[src/rtl/fifo_byte_unpacker.sv]
// Purpose: drains 32-bit words from a FIFO and serialises them MSB-first onto a byte valid/ready stream.
// Latency: fifo_rd in cycle N, FETCH in N+1, byte 0 valid in N+2; NBYTES+2 cycles per word with ready held high.
// Backpressure: byte_out/flags/index hold while valid && !ready; no new read is issued until the last byte is accepted.
//
// Ports:
//   clk, rst               - clock, asynchronous active-high reset
//   fifo_empty, fifo_data  - FIFO status and registered read data (valid the cycle after fifo_rd)
//   fifo_rd                - combinational one-cycle read request, only from IDLE
//   byte_out/_valid/_ready - byte stream toward the sink
//   byte_first, byte_last  - byte 0 (MSB) / byte NBYTES-1 (LSB) markers
//   word_cnt               - words fully transmitted, wraps modulo 2^CNT_W
//   busy                   - high whenever the FSM is not in IDLE
module fifo_byte_unpacker #(
    parameter int WORD_W = 32,
    parameter int BYTE_W = 8,
    parameter int CNT_W  = 16
) (
    input  logic              clk,
    input  logic              rst,
    input  logic              fifo_empty,
    input  logic [WORD_W-1:0] fifo_data,
    output logic              fifo_rd,
    output logic [BYTE_W-1:0] byte_out,
    output logic              byte_valid,
    input  logic              byte_ready,
    output logic              byte_first,
    output logic              byte_last,
    output logic [CNT_W-1:0]  word_cnt,
    output logic              busy
);

    // WORD_W is expected to be an integer multiple of BYTE_W.
    localparam int NBYTES = WORD_W / BYTE_W;
    localparam int IDX_W  = (NBYTES > 1) ? $clog2(NBYTES) : 1;
    localparam logic [IDX_W-1:0] LAST_IDX = IDX_W'(NBYTES - 1);

    typedef enum logic [1:0] {
        IDLE  = 2'd0,
        FETCH = 2'd1,
        SEND  = 2'd2
    } state_t;

    state_t             state_q, state_d;
    logic [WORD_W-1:0]  word_q,  word_d;
    logic [IDX_W-1:0]   idx_q,   idx_d;
    logic [CNT_W-1:0]   cnt_q,   cnt_d;

    always_ff @(posedge clk or posedge rst) begin
        if (rst) begin
            state_q <= IDLE;
            word_q  <= '0;
            idx_q   <= '0;
            cnt_q   <= '0;
        end else begin
            state_q <= state_d;
            word_q  <= word_d;
            idx_q   <= idx_d;
            cnt_q   <= cnt_d;
        end
    end

    always_comb begin
        state_d    = state_q;
        word_d     = word_q;
        idx_d      = idx_q;
        cnt_d      = cnt_q;
        fifo_rd    = 1'b0;
        byte_valid = 1'b0;

        case (state_q)
            IDLE: begin
                // rst is folded in so the FIFO is never popped while the
                // block is held in reset.
                fifo_rd = !fifo_empty && !rst;
                if (fifo_rd) begin
                    state_d = FETCH;
                end
            end

            FETCH: begin
                // Registered FIFO data lands this cycle.
                word_d  = fifo_data;
                idx_d   = '0;
                state_d = SEND;
            end

            SEND: begin
                byte_valid = 1'b1;
                if (byte_ready) begin
                    if (idx_q == LAST_IDX) begin
                        cnt_d   = cnt_q + CNT_W'(1);
                        state_d = IDLE;
                    end else begin
                        // Next byte moves into the MSB slot that drives byte_out.
                        word_d = word_q << BYTE_W;
                        idx_d  = idx_q + IDX_W'(1);
                    end
                end
            end

            default: begin
                state_d = IDLE;
            end
        endcase
    end

    assign byte_out   = word_q[WORD_W-1 -: BYTE_W];
    assign byte_first = (state_q == SEND) && (idx_q == '0);
    assign byte_last  = (state_q == SEND) && (idx_q == LAST_IDX);
    assign word_cnt   = cnt_q;
    assign busy       = (state_q != IDLE);

endmodule

[config.mk]
export PLATFORM = asap7
export DESIGN_NAME = fifo_byte_unpacker
export DESIGN_NICKNAME = d
export VERILOG_FILES = /design/src/rtl/fifo_byte_unpacker.sv
export SDC_FILE = /design/constraint.sdc
export NUM_CORES = 1
export LEC_CHECK = 0
export BUFFER_PORTS_ARGS = -buffer_cell BUFx4_ASAP7_75t_R
export CAP_MARGIN = 5
export CORE_MARGIN = 2
export CORE_UTILIZATION = 50
export CORNER = WC
export DETAILED_ROUTE_END_ITERATION = 8
export PLACE_DENSITY = 0.75
export SLEW_MARGIN = 20
export SYNTH_ARGS = -nofsm -noshare
export SYNTH_HDL_FRONTEND = slang
export SYNTH_SLANG_ARGS = --single-unit
[constraint.sdc]
# times in ps, capacitances in fF
create_clock -name clk -period 475 [get_ports clk]
set_input_delay 47.5 -clock clk [delete_from_list [all_inputs] [get_ports clk]]
set_output_delay 47.5 -clock clk [all_outputs]
set_load 0.5 [all_outputs]
# Yosys cells after proc, flatten, opt, wreduce, memory -nomap -nowiden
# Cells that the tools add are included.
# op_classes
add_sub_neg	2
eq_ne	7
n_reduce_logical	12
muxes	12
# ops
operator	count
$mux W32	2
$pmux W32 S2	1
$add A16 B1 Y16 const B	1
$mux W2	5
$reduce_and A3 Y1	3
$ne A2 B2 Y1 const B	3
$pmux W2 S3	1
$eq A2 B2 Y1 const B	2
$logic_not A2 Y1	2
$pmux W2 S2	1
$reduce_bool A2 Y1	2
$logic_and A1 B1 Y1	3
$add A2 B1 Y2 const B	1
$eq A2 B1 Y1 const B	1
$logic_not A1 Y1	2
$mux W1	2
$ne A2 B1 Y1 const B	1
# totals
inputBits	36
regBits	52
elab_cells	37
out_inout_bits	29

# Logic depth before layout (Yosys ltp)
# Gate-level depths: netlist of the first run.
# logic_depth
word_depth	4
mapped_depth	6
mapped_depth_nobuf	4

# Worst setup path before layout of the first run
# OpenSTA, ideal clock, no wires.
# synth_timing
path_type	input to output
startpoint	input port rst
endpoint	output port fifo_rd
path_buffers	0
required_time_ps	427.5
stages	2
arrival_ps	393.8
path_slack_ps	33.7
path_cell_list	INVx1 > AND4x1
# synth_via
elab_chain_cells	3
# synth_rtl
item	line	text
from (decl)	19	input logic rst,
$logic_not A1 Y1	74	fifo_rd = !fifo_empty && !rst;
$logic_and A1 B1 Y1	74	
$mux W1	70	case (state_q)
to (decl)	22	output logic fifo_rd,
# No other way between the ends.

# Worst setup path after layout of the first run
# layout_timing
startpoint	register state_q[0]
endpoint	output port byte_valid
# layout_via
elab_chain_cells	2
# layout_rtl
item	line	text
from (decl)	43	state_t state_q, state_d;
from (signal assigned)	55	state_q <= state_d;
$eq A2 B2 Y1	70	
$mux W1	70	
to (decl)	24	output logic byte_valid,
# No other way between the ends.

==> qor.csv, run 1 <==
metric,value,unit
status,finished clean,
library cells used by synthesis,28,
RR Endpoint,word_cnt[11],
Synth area leader,DFFASRHQNx1,
final core utilization,0.651,
max-cap viol count,0,
clk sinks,52,
Die Ht,13.2,µm
WP data required,428,ps
Slew Limit Headroom,0.477,
CP Capture Point,byte_valid,
vias per cell,6.12,
Root Buffer,BUFx2,
RSZ-0062 raised after global routing,no,
Hold WC Path Type,input pin to register,
DP HPWL,561,µm
Tightest Pin Transition,167,ps
"FFs w/ async S/R, synth",1.00,
Placement Cell Area,50.7,µm²
Internal,280,µW
crit path kind,register to primary output,
max-slew violations,0,
DR WL M4,77,µm
LEAKAGE,494,nW
count of non-filler cells in the finished layout,478,
DR iter-0 viols,105,
combinational power share,0.495,
Final #Nets,447,
Post-Syn Instances,303,
clock-pin slew on the worst setup and hold paths,69,ps
"Max FO, Critical Path",26,
R2R cell count,4,
worst reg-to-reg setup slack,47,ps
sw frac,0.360,
Synth Cell Area,42.0,µm²
CTS tree,done,
period utilization,0.957,
Reg2Reg Launch Point,word_cnt[1],
GRT Total Usage,0.0554,
placed cell count,458,
synthesis-stage register bit count,52,
critical path endpoint category,primary output,
Flop pwr share,0.395,
Critical path origin,state_q[0],
final setup skew,9.98,ps
WHS,9.33,ps
fin crit period,455,ps
Chip Width,13.2,µm
max frequency,2200,MHz
# diodes,0,
post-CTS setup buffer count,0,
critical path data arrival time,407,ps
total CTS buffers,5,
filler cell count,452,
GRT Residual Overflow,0,
die footprint,173,µm²
sequential share of the synthesized area,0.469,
Core Box Area,80.8,µm²
Routed Antenna Nets,0,
htree depth,2,
worst skew pair latency,86,ps
Yosys warnings,1,
Port Buffer Count,64,
M2 Wirelength,294,µm
WL M3,377,µm
RD Place Congestion,0.531,
"Avg Cell Area, Syn",0.139,µm²
"Non-Filler Cell Area, Final",52.6,µm²
largest net degree at the start of global routing,53,
area share of the leading cell type in the synthesized netlist,0.469,
first-pass GRT wire length,1300,µm
vias in the first global route,2719,
Synth-to-Final Area Change,25.2,%
Post-synth top cells,"INVx1, DFFASRHQNx1, OR3x1",
most frequent cell after synthesis,INVx1,
Initial Util,0.520,
final hold violations,0,
top_reg_cell synth,DFFASRHQNx1,
CTS Buffer Depth,2,
DRC viols,0,
Clock power frac,0.110,
total wire length,785,µm
net switching power,158,µW
vias post-DR,2923,
maximum vdd ir drop,2.78,mV
Detailed Routing Iterations Pass 1,4,
synth top area cells,"DFFASRHQNx1, OR3x1, OAI21x1, OA21x2, INVx1",
Routed WL per cell,1.64,µm
row count,33,
share of layout cells above drive strength 1,0.340,
Critical Path Source Type,register,
pwr dens,8330,mW/mm²
setup violators final,0,
setup TNS,0,ps
Top Ports,65,
==> kinds of logic (layout without fill, tap and decap cells) <==
kind of cell | after synthesis | after routing | share of synthesized area
AND/OR/NAND/NOR | 76 | 76 | 0.167
other | 1 | 52 | 0.00104
AO/OA/AOI/OAI | 71 | 71 | 0.186
flip-flops | 52 | 52 | 0.469
buffers and inverters | 90 | 148 | 0.124
XOR/XNOR | 13 | 13 | 0.0527
==> sequential cells by signal, indices dropped and copies added (netlist names) <==
register and flops:
word_q 32, idx_q 2, state_q 2, word_cnt 16
==> layout by cell type, fill, tap and decap left out, types with 2 or more instances in the layout <==
master / instances
AND4x1: 2
AOI21x1: 8
INVx3: 2
BUFx10: 2
DFFASRHQNx1: 52
AND2x2: 5
OAI21x1: 27
BUFx4: 64
XNOR2x2: 4
AO21x1: 3
BUFx3: 3
XNOR2x1: 9
OR4x2: 6
INVx1: 53
OA21x2: 25
OR2x2: 2
BUFx2: 21
OR3x1: 48
AO32x1: 8
OR5x1: 3
AND3x1: 4
TIEHIx1: 52
==> routing by layer <==
| metal | track usage | part of all wire | vias to the layer above |
|---|---|---|---|
| M3 | 0.109 | 0.48 | 165 |
| M7 | 0 | 0 | - |
| M6 | 0 | 0 | 0 |
| M4 | 0.0216 | 0.098 | 41 |
| M2 | 0.122 | 0.37 | 1576 |
| M1 | - | - | 1141 |
| M5 | 0.0180 | 0.046 | 0 |
==> per-stage QoR <==
| stage | power, mW | setup WS (ps) |
|---|---|---|
| after floorplan | 0.358 | 33.7 |
| after global placement | 0.389 | 59.2 |
| after detailed placement | 0.391 | 56.2 |
| after CTS | 0.440 | 2.27 |
| after global routing | 0.459 | 2.47 |
| final | 0.438 | 20.2 |
==> worst min path at each step <==
| stage | start | to | slack, ps | cells after the start |
|---|---|---|---|---|
| after floorplan | fifo_empty | state_q[0] | 61 | 2 |
| after global placement | rst | state_q[0] | 92 | 3 |
| after detailed placement | rst | state_q[0] | 92 | 3 |
| after CTS | fifo_data[8] | word_q[8] | 6 | 4 |
| after global routing | fifo_data[8] | word_q[8] | 0.6 | 4 |
| final | fifo_data[12] | word_q[12] | 9 | 4 |
==> critical path, stage by stage, from the launching register on <==
cell	delay (ps)
DFFASRHQNx1	112
BUFx2	51
AND2x2	43
BUFx5	59
BUFx4	55
==> power by group through the flow <==
stage / sequential [mW] / clock [mW] / combinational [mW]
6_report: 0.173 / 0.0482 / 0.217
5_1_grt: 0.177 / 0.0520 / 0.230
4_1_cts: 0.174 / 0.0492 / 0.217
3_5_place_dp: 0.177 / 0 / 0.215
3_3_place_gp: 0.176 / 0 / 0.213
2_1_floorplan: 0.174 / 0 / 0.185
==> repair_timing <==
item / 4_1_cts / 5_1_grt
hold endpoints to repair: 9 / 0
hold buffers: 10 / 0
endpoints found under the setup margin: 0 / 2
gates resized for setup: 0 / 4
==> cell type report <==
type                       instances  area, µm²  area share
clock buffer                       7      0.642      0.0122
clock inverter                     1     0.0729     0.00139
inverter                          55       2.45      0.0465
multi-input combinational        160       17.1       0.325
sequential                        52       19.7       0.375
tap                               66       1.92      0.0366
tie                               52       2.27      0.0432
timing repair buffer              85       8.47       0.161
Power figures use the tool's default switching activity.
==> run 2: changes to the inputs <==
--- a/config.mk
+++ b/config.mk
@@ -10,6 +10,7 @@
 export CORE_MARGIN = 2
 export CORE_UTILIZATION = 50
 export CORNER = WC
+export CTS_BUF_LIST = BUFx8_ASAP7_75t_R
 export DETAILED_ROUTE_END_ITERATION = 8
 export PLACE_DENSITY = 0.75
 export SLEW_MARGIN = 20
==> run 2 against run 1 <==
  * Register-to-register slack better by 5 ps
  * Sequential power hardly changed
  * Power is 2.5% higher
  * Setup slack improved by 9.6 ps
  * Core utilization shrank 0.61 points
  * Die area is the same
  * Final area down 0.94%
  * Hold slack gained 6.3 ps
  * Clock power increased by 27%
  * Critical path depth did not move
  * Global-route usage hardly changed
==> qor.csv, run 2 (synthesis gave the netlist of run 1 again) <==
metric,value,unit
status,finished clean,
post-CTS setup buffer count,0,
Clock power frac,0.136,
DR WL M4,71,µm
Tightest Pin Transition,176,ps
CTS Buffer Depth,2,
setup violators final,0,
total wire length,777,µm
Slew Limit Headroom,0.450,
DRC viols,0,
maximum vdd ir drop,3.19,mV
vias per cell,6.10,
PostCTS Resize Cnt,0,
Internal,291,µW
Critical Path Source Type,register,
combinational power share,0.477,
Synth-to-Final Area Change,24.0,%
pwr dens,8620,mW/mm²
clock-pin slew on the worst setup and hold paths,26,ps
WL M3,374,µm
row count,33,
max-slew violations,0,
largest net degree at the start of global routing,53,
Core Box Area,80.8,µm²
"Max FO, Critical Path",26,
DP HPWL,561,µm
vias post-DR,2856,
filler cell count,451,
first-pass GRT wire length,1290,µm
most frequent cells in the layout,"BUFx4, INVx1, DFFASRHQNx1, TIEHIx1, OR3x1",
RD Place Congestion,0.531,
worst skew pair latency,69,ps
Top Ports,65,
Detailed Routing Iterations Pass 1,4,
final hold violations,0,
final setup skew,3.48,ps
CTS tree,done,
Final #Nets,437,
"Max stage delay cell, worst path",DFFASRHQNx1,
"most common cell after layout, fill and taps aside",BUFx4,
# diodes,0,
die footprint,173,µm²
max frequency,2250,MHz
setup TNS,0,ps
critical path data arrival time,398,ps
crit path kind,register to primary output,
vias in the first global route,2691,
share of layout cells above drive strength 1,0.321,
max FFs per register,32,
Die Ht,13.2,µm
Total Power,449,µW
GRT Residual Overflow,0,
Root Buffer,BUFx8,
M2 Wirelength,295,µm
Largest Register,word_q,
DR iter-0 viols,91,
RSZ-0062 raised after global routing,no,
clk sinks,52,
critical path endpoint category,primary output,
CP cell instances,"INVx1, AND2x2, BUFx3, BUFx4",
sw frac,0.351,
Initial Util,0.520,
Chip Width,13.2,µm
CP peak stage delay,106,ps
LEAKAGE,489,nW
period utilization,0.937,
htree depth,2,
Port Buffer Count,64,
GRT Total Usage,0.0550,
net switching power,158,µW
WP data required,428,ps
Flop pwr share,0.387,
max-cap viol count,0,
fin crit period,445,ps
Routed WL per cell,1.66,µm
total CTS buffers,5,
cts hold-fix bufs,0,
Routed Antenna Nets,0,
Hold WC Path Type,input pin to register,
[run 2: cell count changes in the layout (fill, tap and decap cells not counted), sizes merged]
cell / change
INV: +2
BUF: -12
[run 2: worst max-delay path, delay by kind of cell (launching register included)]
family        cells  cell delay (ps)
simple gates      1               46
flops             1              106
buf+inv           3              171
[run 2: worst paths after layout]
kind                                end  slack (ps)  depth (start not counted)   startpoint
hold reg to reg               word_q[8]          99                          2    word_q[8]
setup / recovery             byte_valid          30                          4   state_q[1]
hold / removal               state_q[0]          16                          3          rst
setup reg to reg           word_cnt[11]          52                          4  word_cnt[1]
min in group asynchronous      idx_q[1]          30                          3          rst
max in group asynchronous    word_q[22]         315                          5          rst
[run 2: power by group through the flow]
| stage | clock network, mW | registers [mW] | logic (mW) |
|---|---|---|---|
| after floorplan | 0 | 0.174 | 0.185 |
| after CTS | 0.0619 | 0.174 | 0.216 |
| after global routing | 0.0649 | 0.177 | 0.228 |
| final | 0.0610 | 0.174 | 0.214 |
| after detailed placement | 0 | 0.177 | 0.215 |
| after global placement | 0 | 0.176 | 0.213 |
[run 2: cell type report]
| cell class | count | area, µm² | share of cell area |
|---|---|---|---|
| Multi-Input combinational cell | 160 | 17.1 | 0.328 |
| Timing Repair Buffer | 75 | 7.64 | 0.147 |
| Inverter | 55 | 2.45 | 0.0470 |
| Tie cell | 52 | 2.27 | 0.0436 |
| Clock inverter | 3 | 0.175 | 0.00336 |
| Sequential cell | 52 | 19.7 | 0.378 |
| Clock buffer | 5 | 0.875 | 0.0168 |
| Tap cell | 66 | 1.92 | 0.0369 |
[run 2: metal layers]
layer | global-route usage | part of all wire
M2 | 0.122 | 0.38
M3 | 0.107 | 0.48
M4 | 0.0205 | 0.091
M5 | 0.0193 | 0.046
M6 | 0 | 0
M7 | 0 | 0
[run 2: per-stage QoR]
step / worst slack, ps / area (µm²) / utilization / hold WS, ps / instances
after floorplan: 33.7 / 44.3 / - / 61.4 / 354
after global placement: 59.2 / 50.7 / 0.627 / 92.1 / 458
after detailed placement: 56.2 / 50.7 / 0.627 / 92.4 / 458
after CTS: 30.6 / 51.7 / 0.640 / 14.7 / 466
after global routing: 14.4 / 52.1 / 0.645 / 14.7 / 468
final: 29.8 / 52.1 / 0.645 / 15.7 / 468
==> run 3: changes to the inputs <==
--- a/config.mk
+++ b/config.mk
@@ -8,11 +8,11 @@
 export BUFFER_PORTS_ARGS = -buffer_cell BUFx4_ASAP7_75t_R
 export CAP_MARGIN = 5
 export CORE_MARGIN = 2
-export CORE_UTILIZATION = 50
+export CORE_UTILIZATION = 57
 export CORNER = WC
 export CTS_BUF_LIST = BUFx8_ASAP7_75t_R
 export DETAILED_ROUTE_END_ITERATION = 8
-export PLACE_DENSITY = 0.75
+export PLACE_DENSITY = 0.83
 export SLEW_MARGIN = 20
 export SYNTH_ARGS = -nofsm -noshare
 export SYNTH_HDL_FRONTEND = slang
==> run 3 against run 2 <==
  * Register-to-register slack about the same
  * Wire length up 4.5%
  * Flip-flop and latch count unchanged
  * Clock power increased by 6.9%
  * Die area shrank 8.6%
  * Final cell count decreased by 0.85%
  * Count of clock-buffer cells in the layout rose by 1
  * Core utilization increased by 8.6 points
  * Highest routed layer unchanged
  * Via count rose by 1.4%
  * First-iteration DRC count rose by 12%
==> qor.csv, run 3 (synthesis gave the netlist of run 1 again) <==
metric,value,unit
CP bufs+invs,3,
# diodes,0,
final setup skew,3.91,ps
Slew Limit Headroom,0.435,
PostCTS Resize Cnt,0,
count of non-filler cells in the finished layout,464,
post-layout worst setup margin,26.1,ps
Routed Antenna Nets,0,
DR iter-0 viols,102,
DRC viols,0,
Routed WL per cell,1.75,µm
Detailed Routing Iterations Pass 1,4,
Hold Path Origin,rst,
Internal,296,µW
CTS Buffer Depth,2,
clk sinks,52,
placed cell count,454,
Setup WS pre-CTS,53.7,ps
fin crit period,449,ps
DP HPWL,600,µm
R2R cell count,4,
LEAKAGE,494,nW
status,finished clean,
critical path data arrival time,401,ps
RD Place Congestion,0.556,
Top Family by Delay on Critical Path,buffers and inverters,
CP peak stage delay,109,ps
max FFs per register,32,
sw frac,0.348,
RSZ-0062 raised after global routing,no,
vias post-DR,2895,
Root Buffer,BUFx8,
"Max FO, Critical Path",18,
vias in the first global route,2665,
Initial Util,0.589,
Hold Crit Depth,3,
worst skew pair latency,69,ps
"most common cell after layout, fill and taps aside",BUFx4,
Port Buffer Count,64,
setup violators final,0,
Tightest Pin Transition,181,ps
CTS tree,done,
WP data required,428,ps
CP cell instances,"INVx1, AND2x2, BUFx5, BUFx4",
die footprint,158,µm²
crit path kind,register to primary output,
worst reg-to-reg setup slack,51,ps
Largest Register,word_q,
htree depth,2,
RR Endpoint,word_cnt[11],
Reg2Reg Launch Point,word_cnt[1],
Clock power frac,0.143,
Critical Path Source Type,register,
Top Ports,65,
max-cap viol count,0,
"Max stage delay cell, worst path",DFFASRHQNx1,
row count,31,
Die Ht,12.6,µm
largest net degree at the start of global routing,53,
cts hold-fix bufs,0,
net switching power,158,µW
Core Box Area,71.4,µm²
clock-pin slew on the worst setup and hold paths,26,ps
max-slew violations,0,
combinational power share,0.473,
Final #Nets,437,
critical path endpoint category,primary output,
first-pass GRT wire length,1330,µm
hold endpoint,state_q[0],
setup TNS,0,ps
post-CTS setup buffer count,0,
most frequent cells in the layout,"BUFx4, INVx1, DFFASRHQNx1, TIEHIx1, OR3x1",
Hold WC Path Type,input pin to register,
Synth-to-Final Area Change,24.2,%
period utilization,0.945,
Chip Width,12.6,µm
pwr dens,8720,mW/mm²
vias per cell,6.24,
total CTS buffers,5,
Total Power,455,µW
Flop pwr share,0.384,
max frequency,2230,MHz
share of layout cells above drive strength 1,0.318,
maximum vdd ir drop,3.35,mV
GRT Residual Overflow,0,
filler cell count,376,
final hold violations,0,
GRT Total Usage,0.0625,
total wire length,812,µm
-- run 3: worst max-delay path by stage --
stage | depth (start not counted) | start | endpoint | slack (ps)
finish | 4 | state_q[1] | byte_valid | 26
global placement | 4 | word_cnt[1] | word_cnt[11] | 59
global route | 4 | state_q[1] | byte_valid | 8
floorplan | 2 | rst | fifo_rd | 34
CTS | 4 | state_q[1] | byte_valid | 28
detailed placement | 4 | word_cnt[1] | word_cnt[11] | 54
-- run 3: stage by stage --
step	hold slack, ps	util	cell area, µm²
2_1_floorplan	61.4	-	44.3
3_3_place_gp	93.0	0.708	50.6
3_5_place_dp	94.6	0.708	50.6
4_1_cts	16.8	0.724	51.7
5_1_grt	15.2	0.731	52.2
6_report	17.6	0.731	52.2
-- run 3: power groups by stage --
stage          sequential (mW)  combinational [mW]  clock, mW
6_report                 0.175               0.215     0.0652
5_1_grt                  0.177               0.228     0.0689
4_1_cts                  0.175               0.216     0.0658
3_5_place_dp             0.177               0.215          0
3_3_place_gp             0.175               0.213          0
2_1_floorplan            0.174               0.185          0
-- run 3: final cells by class --
cell class                      count  area, µm²  share of cell area
Clock inverter                      2     0.0875             0.00168
Timing Repair Buffer               75       7.76               0.149
Multi-Input combinational cell    160       17.1               0.327
Tie cell                           52       2.27              0.0436
Inverter                           55       2.43              0.0466
Tap cell                           62       1.81              0.0346
Clock buffer                        6       1.05              0.0201
Sequential cell                    52       19.7               0.378
-- run 3: worst register-to-register path: cells and delay by family (launching register included) --
family	cells	stage delay (ps)
xor+xnor	1	21
flops	1	113
simple gates	3	260
-- run 3: metal layers --
| layer | global-route usage | vias up | wire length (µm) |
|---|---|---|---|
| M5 | 0.0219 | 0 | 38 |
| M3 | 0.124 | 197 | 408 |
| M1 | - | 1122 | - |
| M4 | 0.0289 | 44 | 89 |
| M2 | 0.131 | 1532 | 276 |
| M6 | 0 | 0 | 0 |
| M7 | 0 | - | 0 |
